==> src/rtl/cim_pkg.sv <==
// Shared constants and state encoding for the CiM accumulator controller.
package cim_pkg;

  localparam int unsigned ACC_W_DEF     = 32;
  localparam int unsigned SEG_W_DEF     = 8;
  localparam int unsigned OUT_DEPTH_DEF = 2;

  localparam logic ST_ACC = 1'b0;
  localparam logic ST_CAP = 1'b1;

  typedef enum logic {
    StAcc = ST_ACC,
    StCap = ST_CAP
  } acc_state_e;

endpackage

==> src/rtl/acc_res_fifo.sv <==
// Synchronous result FIFO; head entry is shown on o_data, zero while empty.
module acc_res_fifo #(
  parameter int unsigned Width = 32,
  parameter int unsigned Depth = 2,
  localparam int unsigned PtrW = $clog2(Depth),
  localparam int unsigned CntW = $clog2(Depth + 1)
) (
  input  logic             clk,
  input  logic             rst_n_i,
  input  logic             i_push,
  input  logic             i_pop,
  input  logic [Width-1:0] i_data,
  output logic [Width-1:0] o_data,
  output logic             o_full,
  output logic             o_empty,
  output logic [CntW-1:0]  o_count
);

  logic [Width-1:0] r_mem [Depth];
  logic [PtrW-1:0]  r_wptr;
  logic [PtrW-1:0]  r_rptr;
  logic [CntW-1:0]  r_cnt;

  // Depth is a power of two, so pointers wrap by natural overflow.
  always_ff @(posedge clk or negedge rst_n_i) begin
    if (!rst_n_i) begin
      r_wptr <= '0;
      r_rptr <= '0;
      r_cnt  <= '0;
    end else begin
      if (i_push) r_wptr <= r_wptr + PtrW'(1);
      if (i_pop)  r_rptr <= r_rptr + PtrW'(1);
      r_cnt <= r_cnt + CntW'(i_push) - CntW'(i_pop);
    end
  end

  always_ff @(posedge clk) begin
    if (i_push) r_mem[r_wptr] <= i_data;
  end

  assign o_empty = (r_cnt == '0);
  assign o_full  = (r_cnt == CntW'(Depth));
  assign o_count = r_cnt;
  assign o_data  = o_empty ? '0 : r_mem[r_rptr];

endmodule

==> src/rtl/acc_ctrl.sv <==
// Sequences adder-tree beats into grouped accumulations and queues each finished sum
// for downstream consumption.
module acc_ctrl
  import cim_pkg::*;
#(
  parameter int unsigned SEG_W     = SEG_W_DEF,
  parameter int unsigned OUT_DEPTH = OUT_DEPTH_DEF,
  parameter int unsigned ACC_W     = ACC_W_DEF
) (
  input  logic             clk,
  input  logic             rst_n_i,
  input  logic [SEG_W-1:0] cfg_num_seg_i,
  input  logic             soft_clr_i,
  input  logic             tree_valid_i,
  output logic             tree_ready_o,
  output logic             acc_dff_en_o,
  output logic             oprand_sel_o,
  input  logic [ACC_W-1:0] acc_out_i,
  output logic [ACC_W-1:0] res_data_o,
  output logic             res_valid_o,
  input  logic             res_ready_i,
  output logic             busy_o
);

  localparam int unsigned CntW = $clog2(OUT_DEPTH + 1);

  acc_state_e       r_state;
  logic [SEG_W-1:0] r_seg_cnt;
  logic [SEG_W-1:0] r_seg_tgt;

  logic [SEG_W-1:0] w_tgt;
  logic [CntW-1:0]  w_fifo_cnt;
  logic             w_full;
  logic             w_empty;
  logic             w_ready;
  logic             w_accept;
  logic             w_last;
  logic             w_push;
  logic             w_pop;

  always_comb begin
    // Group length is sampled only on the first beat; mid-group cfg changes are ignored.
    w_tgt = r_seg_tgt;
    if (r_seg_cnt == '0) begin
      w_tgt = (cfg_num_seg_i == '0) ? SEG_W'(1) : cfg_num_seg_i;
    end
    w_ready  = (r_state == StAcc) && (w_fifo_cnt < CntW'(OUT_DEPTH)) && !soft_clr_i;
    w_accept = tree_valid_i && w_ready;
    w_last   = ((r_seg_cnt + SEG_W'(1)) == w_tgt);
    w_push   = (r_state == StCap) && !soft_clr_i;
    w_pop    = res_ready_i && !w_empty;
  end

  always_ff @(posedge clk or negedge rst_n_i) begin
    if (!rst_n_i) begin
      r_state   <= StAcc;
      r_seg_cnt <= '0;
      r_seg_tgt <= '0;
    end else if (soft_clr_i) begin
      r_state   <= StAcc;
      r_seg_cnt <= '0;
    end else begin
      case (r_state)
        StAcc: begin
          if (w_accept) begin
            r_seg_tgt <= w_tgt;
            if (w_last) begin
              r_seg_cnt <= '0;
              r_state   <= StCap;
            end else begin
              r_seg_cnt <= r_seg_cnt + SEG_W'(1);
            end
          end
        end
        StCap:   r_state <= StAcc;
        default: r_state <= StAcc;
      endcase
    end
  end

  acc_res_fifo #(
    .Width(ACC_W),
    .Depth(OUT_DEPTH)
  ) u_fifo (
    .clk    (clk),
    .rst_n_i(rst_n_i),
    .i_push (w_push),
    .i_pop  (w_pop),
    .i_data (acc_out_i),
    .o_data (res_data_o),
    .o_full (w_full),
    .o_empty(w_empty),
    .o_count(w_fifo_cnt)
  );

  assign tree_ready_o = w_ready;
  assign acc_dff_en_o = w_accept;
  assign oprand_sel_o = (r_seg_cnt != '0);
  assign res_valid_o  = !w_empty;
  assign busy_o       = (r_seg_cnt != '0) || (r_state == StCap) || !w_empty;

endmodule

==> config.mk <==
export PLATFORM = asap7
export DESIGN_NAME = acc_ctrl
export DESIGN_NICKNAME = d
export VERILOG_FILES = /design/src/rtl/cim_pkg.sv /design/src/rtl/acc_res_fifo.sv /design/src/rtl/acc_ctrl.sv
export SDC_FILE = /design/constraint.sdc
export NUM_CORES = 1
export LEC_CHECK = 0
export ABC_CLOCK_PERIOD_IN_PS = 325
export BUFFER_PORTS_ARGS = -buffer_cell BUFx4_ASAP7_75t_R
export CAP_MARGIN = 20
export CORE_MARGIN = 3
export CORE_UTILIZATION = 58
export CORNER = BC
export CTS_BUF_LIST = BUFx4_ASAP7_75t_R BUFx8_ASAP7_75t_R
export CTS_CLUSTER_DIAMETER = 8
export DETAILED_ROUTE_END_ITERATION = 8
export PLACE_DENSITY_LB_ADDON = 0.25
export SLEW_MARGIN = 20
export SYNTH_ARGS = -nofsm -noshare
export SYNTH_HDL_FRONTEND = slang
export SYNTH_HIERARCHICAL = 1
export SYNTH_MINIMUM_KEEP_SIZE = 0
export SYNTH_SLANG_ARGS = --single-unit
==> constraint.sdc <==
# times in ps, capacitances in fF
create_clock -name clk -period 325 [get_ports clk]
set_clock_uncertainty 15 [all_clocks]
set_input_delay 16.25 -clock clk [delete_from_list [all_inputs] [get_ports clk]]
set_output_delay 16.25 -clock clk [all_outputs]
set_load 1 [all_outputs]
* Word level (Yosys, flattened, before mapping) *
Memories as Yosys holds them, arrays and structs flattened.
Cells that the tools add are included.

storage, ports and cells
  bits in registers = 21
  RAM bits = 64
  logic and storage cells = 46
  memories kept = 1

memory list
  name          words  bits a word  rd ports  clocked after memory_dff  write ports  line                text
  u_fifo.r_mem  2      32           1         0                         1            acc_res_fifo.sv:19  logic [Width-1:0] r_mem [Depth];

cells by class
  add/sub/neg operators = 5
  order comparisons = 1
  eq/ne operators = 2
  muxes and demuxes = 13
  bitwise logic cells = 2
  reductions and logical operators = 16

operators by type and width
  operator                                                       number
  8-bit two-way mux                                              6
  32-bit two-way mux                                             1
  8-bit zero test                                                2
  8-bit by 1-bit adder with 8-bit output, second input constant  1
  8-bit == test                                                  1
  8-bit nonzero test                                             1
  1-bit logical AND                                              5
  1-bit two-way mux                                              5
  3-bit AND reduction                                            1
  1-bit adder, second input constant                             2
  2-bit by 1-bit adder with 2-bit output                         1
  1-bit zero test                                                2
  2-bit zero test                                                1
  1-bit logical OR                                               2
  2-bit < comparator, second input constant                      1
  2-bit != test, second input constant                           1
  1-bit inverter                                                 2
  1-bit one-hot mux with 2 select lines                          1
  2-bit AND reduction                                            1
  2-bit nonzero test                                             1
  2-bit by 1-bit subtractor with 2-bit output                    1

* Longest topological paths before layout *
Gate-level depths: netlist (run 1).

  depth after elaboration = 8
  mapped depth = 8
  mapped depth without buffers = 7

* By module *
The synthesis (run 1) kept the hierarchy.

modules (own cells, without submodules)
  module        instances  cells an instance  area an instance (um2)  seq. area each (um2)
  acc_res_fifo  1          342                44.367                  20.179
  acc_ctrl      1          135                17.686                  6.444

* Worst setup path after synthesis (run 1) *
OpenSTA, ideal clock, no wires.

  path type = reg2reg
  start point = reg r_seg_cnt[0]
  end point = reg r_seg_cnt[1]
  arrival time = 228.1 ps
  data required time = 304.3 ps
  setup slack = 76.1 ps
  stages on the path, launching flop included = 8
  period minus slack after synthesis = 248.9 ps
  path through = DFFASRHQNx1 BUFx6f OR4x1 OR3x1 OA211x2 AO211x2 OR4x2 AO32x1

between the ends
  cells in the longest elaborated chain, start to end = 7

ends and longest elaborated chain
  element                                                                                         line            text
  from (decl)                                                                                     acc_ctrl.sv:28  logic [SEG_W-1:0] r_seg_cnt;
  from (signal assigned)                                                                          acc_ctrl.sv:71  r_seg_cnt <= r_seg_cnt + SEG_W'(1);
  parallel branches: the longest is 3 deep, another holds 8-bit by 1-bit adder with 8-bit output  n/a
  8-bit two-way mux (*)                                                                           acc_ctrl.sv:67  if (w_last) begin
  8-bit two-way mux (*)                                                                           acc_ctrl.sv:65  if (w_accept) begin
  8-bit two-way mux (*)                                                                           acc_ctrl.sv:63  case (r_state)
  8-bit two-way mux (*)                                                                           acc_ctrl.sv:59  end else if (soft_clr_i) begin

Every way passes the cells marked *. The select of a mux whose other input is x is not followed.
A chain may end at the register's enable or synchronous reset.

* Worst setup path after layout (run 1) *
  start point = reg r_seg_cnt[0]
  end point = reg r_seg_cnt[0]

Same word-level chain as after synthesis.

==> flow_summary.ini, run 1 <==
[drt]
num_vias = 5011
drc = 0
drtPass1Iterations = 4
drt_iter0_markers = 90
wl_per_cell_um = 1.88
vias_per_cell = 6.55
ant_nets = 0
wirelength_um = 1440

[finish]
fill_cells = 481
final_common_cell = BUFx2
antenna_cells = 0
finish.instance_area_um2 = 81.0
final_cell_mix = 126 x BUFx2, 91 x BUFx4, 70 x AO21x1, 64 x DFFHQNx1, 59 x INVx1
final_util = 0.790
layout-drive-gt1-share = 0.424
areaGrowthSynthToFinish_pct = 30.7
nNetsFinal = 731

[power_and_ir_drop]
total_power_mw = 1.39
irDropWorstVdd_mv = 7.03
total_leakage_power_nw = 51.2
powerDensity_nw_per_um2 = 17200

[placed_design]
portBuffers = 81
place.gp.congestion = 0.525
dp_hpwl_um = 920
placed_area_um2 = 70.1

[global_route]
grt-ovfl-total = 0
grtUsageTotal = 0.0655
grt_pass1_wl_um = 2310
first_global_vias = 4677
grt_max_degree = 64

[sta]
tns_ps = 0
setup_violations = 0
relSlewSlack = 0.601
rsz0062_at_grt = false
hold_viol = 0
final.period_utilization = 0.880
finalHoldWorstSlack_ps = 1.32
slew_viol_final = 0
max_freq_mhz = 3500
min_period_ps = 286
worst_slew_pin_slew_ps = 128

[run]
drv_cap = 0

[run_status]
status = finished, final reports clean

[logic_synthesis]
syn_avg_cell_area_um2 = 0.130
synthCells = 476
synth.cell_area_um2 = 62.0
yosysWarningCount = 33

[setup_path]
cp_max_fo = 15
worst-setup-path-type = flop to flop
critPathBufInv = 2
cpPeakStageDelay_ps = 64
worstPathRequired_ps = 356
crit_chain = AND4x2, AND2x2, INVx2, AND2x2, OR3x1, OR4x2, AO22x1, BUFx2
critPathLaunchType = flop
end_kind = flop
critPathSlowestCell = DFFASRHQNx1
cp_data_arrival_time_ps = 318
crit_family = simple AND/OR/NAND/NOR gates
cp_common_cell = AND2x2

[clock_tree]
clk_latency_ps = 48
root_buffer = BUFx4
numCtsBuffers = 9
cts_resized = 0
clk_pin_slew_ps = 20
postCtsSetupBuffers = 0
cts_tree = built
cts_max_level = 3
clk_path_buf_depth = 2
cts.sinks = 85

[floorplan]
core_region_area_um2 = 102
dieArea_um2 = 267
die_y_um = 16.3
row_count = 37
ios = 82
dieWidth_um = 16.3
start_util = 0.605

[hold_path]
hp-class = primary input to flop
[through the flow]
step / std cells / setup slack [ps]
floorplan: 495 / 76.1
global placement: 623 / 53.7
detailed placement: 623 / 50.4
CTS: 765 / 40.9
global route: 765 / 31.8
finish: 765 / 39.0
[power breakdown]
group	switching, mW	leakage, nW	total [mW]	internal, mW
registers	0.0363	11.6	0.472	0.435
clock network	0.138	1.26	0.245	0.107
logic	0.269	38.3	0.677	0.409
[state kept, by name (all words and copies together), names as in the netlist]
name and cells:
u_fifo/r_mem 64, r_state 1, u_fifo/r_rptr 1, u_fifo/r_wptr 1, r_seg_tgt 8, u_fifo/o_count 2
r_seg_cnt 8
[tightest hold or removal path, stage by stage]
cell    delay (ps)
BUFx2           10
BUFx4           17
NOR2x1          15
AO32x1          18
[cell type report]
class                      instances  area (um2)  area share
sequential                        85        26.6       0.329
tap                               74        2.16      0.0267
clock buffer                      12        1.37      0.0169
clock inverter                     4       0.292     0.00360
tie                               21       0.919      0.0113
timing repair buffer             214        18.1       0.223
inverter                          60        2.65      0.0328
multi-input combinational        295        28.9       0.357
[layer usage]
layer	up-vias	track usage	wire length, um
M7	-	0	0
M6	0	0	0
M5	0	0.0238	74
M4	51	0.0281	170
M3	296	0.124	674
M2	2661	0.144	519
M1	2003	-	-
[worst paths after layout]
check	start	endpoint	slack [ps]	depth (start not counted)
worst max-delay path	r_seg_cnt[0]$_DFFE_PN0P_	r_seg_cnt[0]$_DFFE_PN0P_	39	8
worst min-delay path	soft_clr_i	r_seg_cnt[2]$_DFFE_PN0P_	1	4
worst max register to register	r_seg_cnt[0]$_DFFE_PN0P_	r_seg_cnt[0]$_DFFE_PN0P_	39	8
worst min register to register	r_seg_tgt[0]$_DFFE_PN0P_	r_seg_tgt[0]$_DFFE_PN0P_	28	1
max in group asynchronous	rst_n_i	r_seg_cnt[4]$_DFFE_PN0P_	265	5
min in group asynchronous	rst_n_i	r_seg_tgt[4]$_DFFE_PN0P_	11	5
[repair_timing]
| action | CTS | global route |
|---|---|---|
| hold buffers | 126 | 0 |
| setup endpoints to repair | 0 | 0 |
| endpoints found under the hold margin | 103 | 0 |
Power figures use the tool's default switching activity.
==> run 2: changes to the inputs <==
--- a/config.mk
+++ b/config.mk
@@ -18,6 +18,4 @@
 export SLEW_MARGIN = 20
 export SYNTH_ARGS = -nofsm -noshare
 export SYNTH_HDL_FRONTEND = slang
-export SYNTH_HIERARCHICAL = 1
-export SYNTH_MINIMUM_KEEP_SIZE = 0
 export SYNTH_SLANG_ARGS = --single-unit
==> flow_summary.ini, run 2 <==
[run_status]
status = finished, final reports clean

[floorplan]
row_count = 36
core_region_area_um2 = 98.7
die_y_um = 16.2
ios = 82
dieArea_um2 = 262
start_util = 0.609
dieWidth_um = 16.2

[finish]
final_cell_mix = 162 x BUFx2, 91 x BUFx4, 72 x NOR2x1, 71 x AO21x1, 64 x DFFHQNx1
regMostFlops = u_fifo.r_mem
finish.instance_area_um2 = 83.1
final_common_cell = BUFx2
multi_input_area_um2 = 28.6
top_regs = u_fifo.r_mem: 64 flops, r_seg_cnt: 8 flops, r_seg_tgt: 8 flops
largest_reg_flops = 64
nNetsFinal = 759
fill_cells = 404
areaGrowthSynthToFinish_pct = 38.2
seq_area_um2 = 26.6
antenna_cells = 0
layout-drive-gt1-share = 0.456

[sta]
min_period_ps = 301
relSlewSlack = 0.665
finalHoldWorstSlack_ps = 1.81
rsz0062_at_grt = false
max_freq_mhz = 3320
worst_slew_pin_slew_ps = 107
setup_violations = 0
timing.final.ws_setup_ps = 23.7
tns_ps = 0
hold_viol = 0
slew_viol_final = 0
final.period_utilization = 0.927

[drt]
vias_per_cell = 6.52
wirelength_um = 1530
wl_m2_um = 499
route.m3.wl_um = 774
ant_nets = 0
wl_per_cell_um = 1.93
num_vias = 5160
dr_wl_m4_um = 173
drt_iter0_markers = 150
drtPass1Iterations = 4
drc = 0

[clock_tree]
cts.sinks = 85
clk_path_buf_depth = 2
clk_pin_slew_ps = 22
root_buffer = BUFx4
numCtsBuffers = 9
cts_max_level = 3
cts_tree = built
clk_latency_ps = 48
cts_resized = 0

[setup_path]
cpPeakStageDelay_ps = 61
critPathLaunchType = flop
worstPathRequired_ps = 357
worst-setup-path-type = flop to flop
cp_max_fo = 14
reg2reg_depth = 8
critPathSlowestCell = DFFASRHQNx1
critPathBufInv = 2
end_kind = flop
crit_chain = AND4x2, AND2x4, INVx4, OA211x2, OR4x1, OR5x1, AO22x1, BUFx2
crit_family = simple AND/OR/NAND/NOR gates
cp_data_arrival_time_ps = 334
path_depth = 8

[run]
drv_cap = 0

[hold_path]
worstHoldPathCells = 4
hp-class = primary input to flop

[logic_synthesis]
synth_flop_cell = DFFHQNx1
synth_cell_type_count = 31
ys_seq_area_frac = 0.443
synth_area_leaders = DFFHQNx1 31%, DFFASRHQNx1 13%, NOR2x1 10%
synth.largest_area_cell = DFFHQNx1
ys_ff_latch = 85
syn_avg_cell_area_um2 = 0.130
synthCells = 464
synthArstFlopShare = 0.247
synth.cell_area_um2 = 60.1
synth_top_area_frac = 0.310
yosys-top-cells-count = 72 x NOR2x1, 71 x AO21x1, 64 x DFFHQNx1
yosysWarningCount = 1
yosysMostFrequentCell = NOR2x1

[global_route]
first_global_vias = 4773
grt-ovfl-total = 0
grt_pass1_wl_um = 2290
grt_max_degree = 49
grtUsageTotal = 0.0663

[power_and_ir_drop]
irDropWorstVdd_mv = 5.64
total_power_mw = 0.956
total_leakage_power_nw = 54.2
powerDensity_nw_per_um2 = 11500

[placed_design]
placed_area_um2 = 69.7
portBuffers = 81
place.gp.congestion = 0.551
pre_cts_ws_ps = 38.0
dp_hpwl_um = 967
run 2: per-layer routing:
metal,vias up,part of all wire,track usage
M7,-,0,0
M6,0,0,0
M5,0,0.054,0.0277
M4,63,0.11,0.0304
M3,322,0.51,0.137
M2,2753,0.33,0.127
M1,2022,-,-
run 2: cell type report:
cell class | count | area share
clock buffers | 10 | 0.0123
flip-flops and latches | 85 | 0.320
inverters | 52 | 0.0279
tie cells | 21 | 0.0111
multi-input cells | 294 | 0.345
well taps | 72 | 0.0253
repair buffers | 251 | 0.251
clock inverters | 6 | 0.00702
run 2: where the power goes:
part           internal (mW)  total [mW]  switching [mW]
Combinational          0.134       0.267           0.133
Sequential             0.419       0.448          0.0293
Clock                 0.0878       0.241           0.153
run 2: logic make-up (layout without fill, tap and decap cells):
family | after synthesis | count (layout) | synth area share
buffers and inverters | 84 | 319 | 0.0803
flip-flops | 85 | 85 | 0.443
AND/OR/NAND/NOR | 148 | 148 | 0.220
AO/OA/AOI/OAI | 138 | 138 | 0.234
XOR/XNOR | 8 | 8 | 0.0213
other | 1 | 21 | 0.000727
run 2: path summary, 6_finish.rpt:
path	start	slack, ps	end
max	r_seg_cnt[1]$_DFFE_PN0P_	24	r_seg_cnt[0]$_DFFE_PN0P_
min	soft_clr_i	2	r_seg_cnt[7]$_DFFE_PN0P_
max reg2reg	r_seg_cnt[1]$_DFFE_PN0P_	24	r_seg_cnt[0]$_DFFE_PN0P_
max in group asynchronous	rst_n_i	266	r_seg_cnt[4]$_DFFE_PN0P_
min in group asynchronous	rst_n_i	10	r_seg_tgt[6]$_DFFE_PN0P_
min reg2reg	u_fifo.r_mem[0][20]$_DFFE_PP_	31	u_fifo.r_mem[0][20]$_DFFE_PP_
run 2: stage by stage:
| step | std cells | util |
|---|---|---|
| 5_1_grt | 791 | 0.842 |
| 3_5_place_dp | 613 | 0.706 |
| 6_report | 791 | 0.842 |
| 2_1_floorplan | 484 | - |
| 3_3_place_gp | 613 | 0.706 |
| 4_1_cts | 757 | 0.817 |
run 2: what timing repair did:
action,in CTS,in global routing
setup buffers,0,0
hold buffers,128,34
endpoints found under the hold margin,106,27
setup endpoints to repair,0,0
run 2: worst register-to-register path, stage delays in order, from the launching register on:
cell and delay, ps:
DFFASRHQNx1 61, AND4x2 49, AND2x4 26, INVx4 8, OA211x2 24, OR4x1 26
OR5x1 51, AO22x1 28, BUFx2 14
==> run 3: changes to the inputs <==
--- a/config.mk
+++ b/config.mk
@@ -9,9 +9,9 @@
 export BUFFER_PORTS_ARGS = -buffer_cell BUFx4_ASAP7_75t_R
 export CAP_MARGIN = 20
 export CORE_MARGIN = 3
-export CORE_UTILIZATION = 58
+export CORE_UTILIZATION = 57
 export CORNER = BC
-export CTS_BUF_LIST = BUFx4_ASAP7_75t_R BUFx8_ASAP7_75t_R
+export CTS_BUF_LIST = BUFx8_ASAP7_75t_R BUFx16f_ASAP7_75t_R
 export CTS_CLUSTER_DIAMETER = 8
 export DETAILED_ROUTE_END_ITERATION = 8
 export PLACE_DENSITY_LB_ADDON = 0.25
==> flow_summary.ini, run 3 (synthesized netlist as in run 2, its figures left out) <==
[run_status]
status = finished, final reports clean

[floorplan]
ios = 82
core_region_area_um2 = 102
dieWidth_um = 16.3
dieArea_um2 = 265
die_y_um = 16.3
row_count = 37
start_util = 0.590

[finish]
finish.instance_area_um2 = 78.4
layout-drive-gt1-share = 0.390
fill_cells = 481
regMostFlops = u_fifo.r_mem
antenna_cells = 0
largest_reg_flops = 64
multi_input_area_um2 = 28.6
final_common_cell = BUFx2
top_regs = u_fifo.r_mem: 64 flops, r_seg_cnt: 8 flops, r_seg_tgt: 8 flops
areaGrowthSynthToFinish_pct = 30.3
nNetsFinal = 682
final_cell_mix = 85 x BUFx2, 81 x BUFx4, 72 x NOR2x1, 71 x AO21x1, 64 x DFFHQNx1
seq_area_um2 = 26.6

[global_route]
first_global_vias = 4308
m2_usage = 0.121
top_usage_layer = M2
grt-ovfl-total = 0
grt.m4_usage = 0.0313
grtUsageTotal = 0.0604
grt_max_degree = 66
grtUsagem3 = 0.115
grt_pass1_wl_um = 2090

[clock_tree]
numCtsBuffers = 9
cts_tree = built
cts_resized = 0
cts.sinks = 85
clk_path_buf_depth = 2
cts_max_level = 3
clk_pin_slew_ps = 12
postCtsSetupBuffers = 0
cts_hold_buf = 85
clk_latency_ps = 41
root_buffer = BUFx8

[sta]
finalHoldWorstSlack_ps = 2.69
final.period_utilization = 0.888
slew_viol_final = 0
setup_violations = 0
timing.final.ws_setup_ps = 36.4
min_period_ps = 289
relSlewSlack = 0.504
max_freq_mhz = 3470
rsz0062_at_grt = false
worst_slew_pin_slew_ps = 159
tns_ps = 0
hold_viol = 0

[setup_path]
cp_data_arrival_time_ps = 309
critPathSlowestCell = DFFASRHQNx1
cp_max_fo = 10
crit_chain = AND4x1, AND2x4, INVx4, OA211x2, OR4x1, OR5x1, AO32x1
worst-setup-path-type = flop to flop
worstPathRequired_ps = 345
reg2reg_depth = 7
cpPeakStageDelay_ps = 55
r2r-start = r_seg_cnt[2]$_DFFE_PN0P_
critPathLaunchType = flop
crit_start = r_seg_cnt[2]$_DFFE_PN0P_
end_kind = flop

[placed_design]
portBuffers = 81
placed_area_um2 = 69.7
place.gp.congestion = 0.541
dp_hpwl_um = 951
pre_cts_ws_ps = 41.0

[power_and_ir_drop]
seqPwrFrac = 0.447
total_leakage_power_nw = 50.0
irDropWorstVdd_mv = 5.04
powerDensity_nw_per_um2 = 12800
power_frac_clock = 0.319
power.switching_mw = 0.290
total_power_mw = 1.01
power_frac_comb = 0.234
swShare = 0.289
internal_power_mw = 0.715

[run]
drv_cap = 0

[hold_path]
hp-class = primary input to flop
hold_start = tree_valid_i
worstHoldPathCells = 4

[drt]
wl_per_cell_um = 1.87
drc = 0
vias_per_cell = 6.56
num_vias = 4691
drtPass1Iterations = 4
wirelength_um = 1330
ant_nets = 0
drt_iter0_markers = 128
-- run 3: cell count changes in the layout (fill, tap and decap cells not counted), moves of 2 or more --
cell / before / now
BUFx2: 162 / 85
INVx2: 0 / 2
INVx6: 2 / 0
BUFx4: 91 / 81
INVx4: 3 / 1
BUFx8: 0 / 11
-- run 3: metal layers --
layer	vias to the layer above	wire length (um)
M1	1867	-
M2	2453	452
M3	309	620
M4	60	173
M5	2	87
M6	0	0
M7	-	0
-- run 3: cell type report --
type                            count  area share
Clock buffer                       12      0.0287
Clock inverter                      3     0.00242
Inverter                           52      0.0296
Multi-Input combinational cell    294       0.365
Sequential cell                    85       0.340
Tap cell                           74      0.0275
Tie cell                           21      0.0117
Timing Repair Buffer              174       0.195
-- run 3: power groups by stage --
stage	registers, mW	clock network [mW]	logic [mW]
after global routing	0.451	0.334	0.243
final	0.449	0.321	0.235
after detailed placement	0.461	0	0.210
after CTS	0.449	0.322	0.233
after global placement	0.460	0	0.207
after floorplan	0.459	0	0.180
-- run 3: worst paths after layout --
kind	end	slack, ps
setup / recovery	r_seg_cnt[4]$_DFFE_PN0P_	36
hold / removal	r_seg_cnt[0]$_DFFE_PN0P_	3
setup reg to reg	r_seg_cnt[4]$_DFFE_PN0P_	36
hold reg to reg	u_fifo.r_mem[0][23]$_DFFE_PP_	31
max in group asynchronous	r_seg_cnt[0]$_DFFE_PN0P_	270
min in group asynchronous	r_seg_tgt[1]$_DFFE_PN0P_	5
-- run 3: stage by stage --
stage	utilization	std cells
after floorplan	-	484
after global placement	0.684	615
after detailed placement	0.684	615
after CTS	0.769	715
after global routing	0.769	715
final	0.769	715
-- run 3: worst max-delay path, delay by kind of cell, from the launching register on --
family / cells / cell delay [ps]
AND/OR/NAND/NOR: 4 / 149
flip-flops: 1 / 55
AO/OA/AOI/OAI: 2 / 53
buffers and inverters: 1 / 8
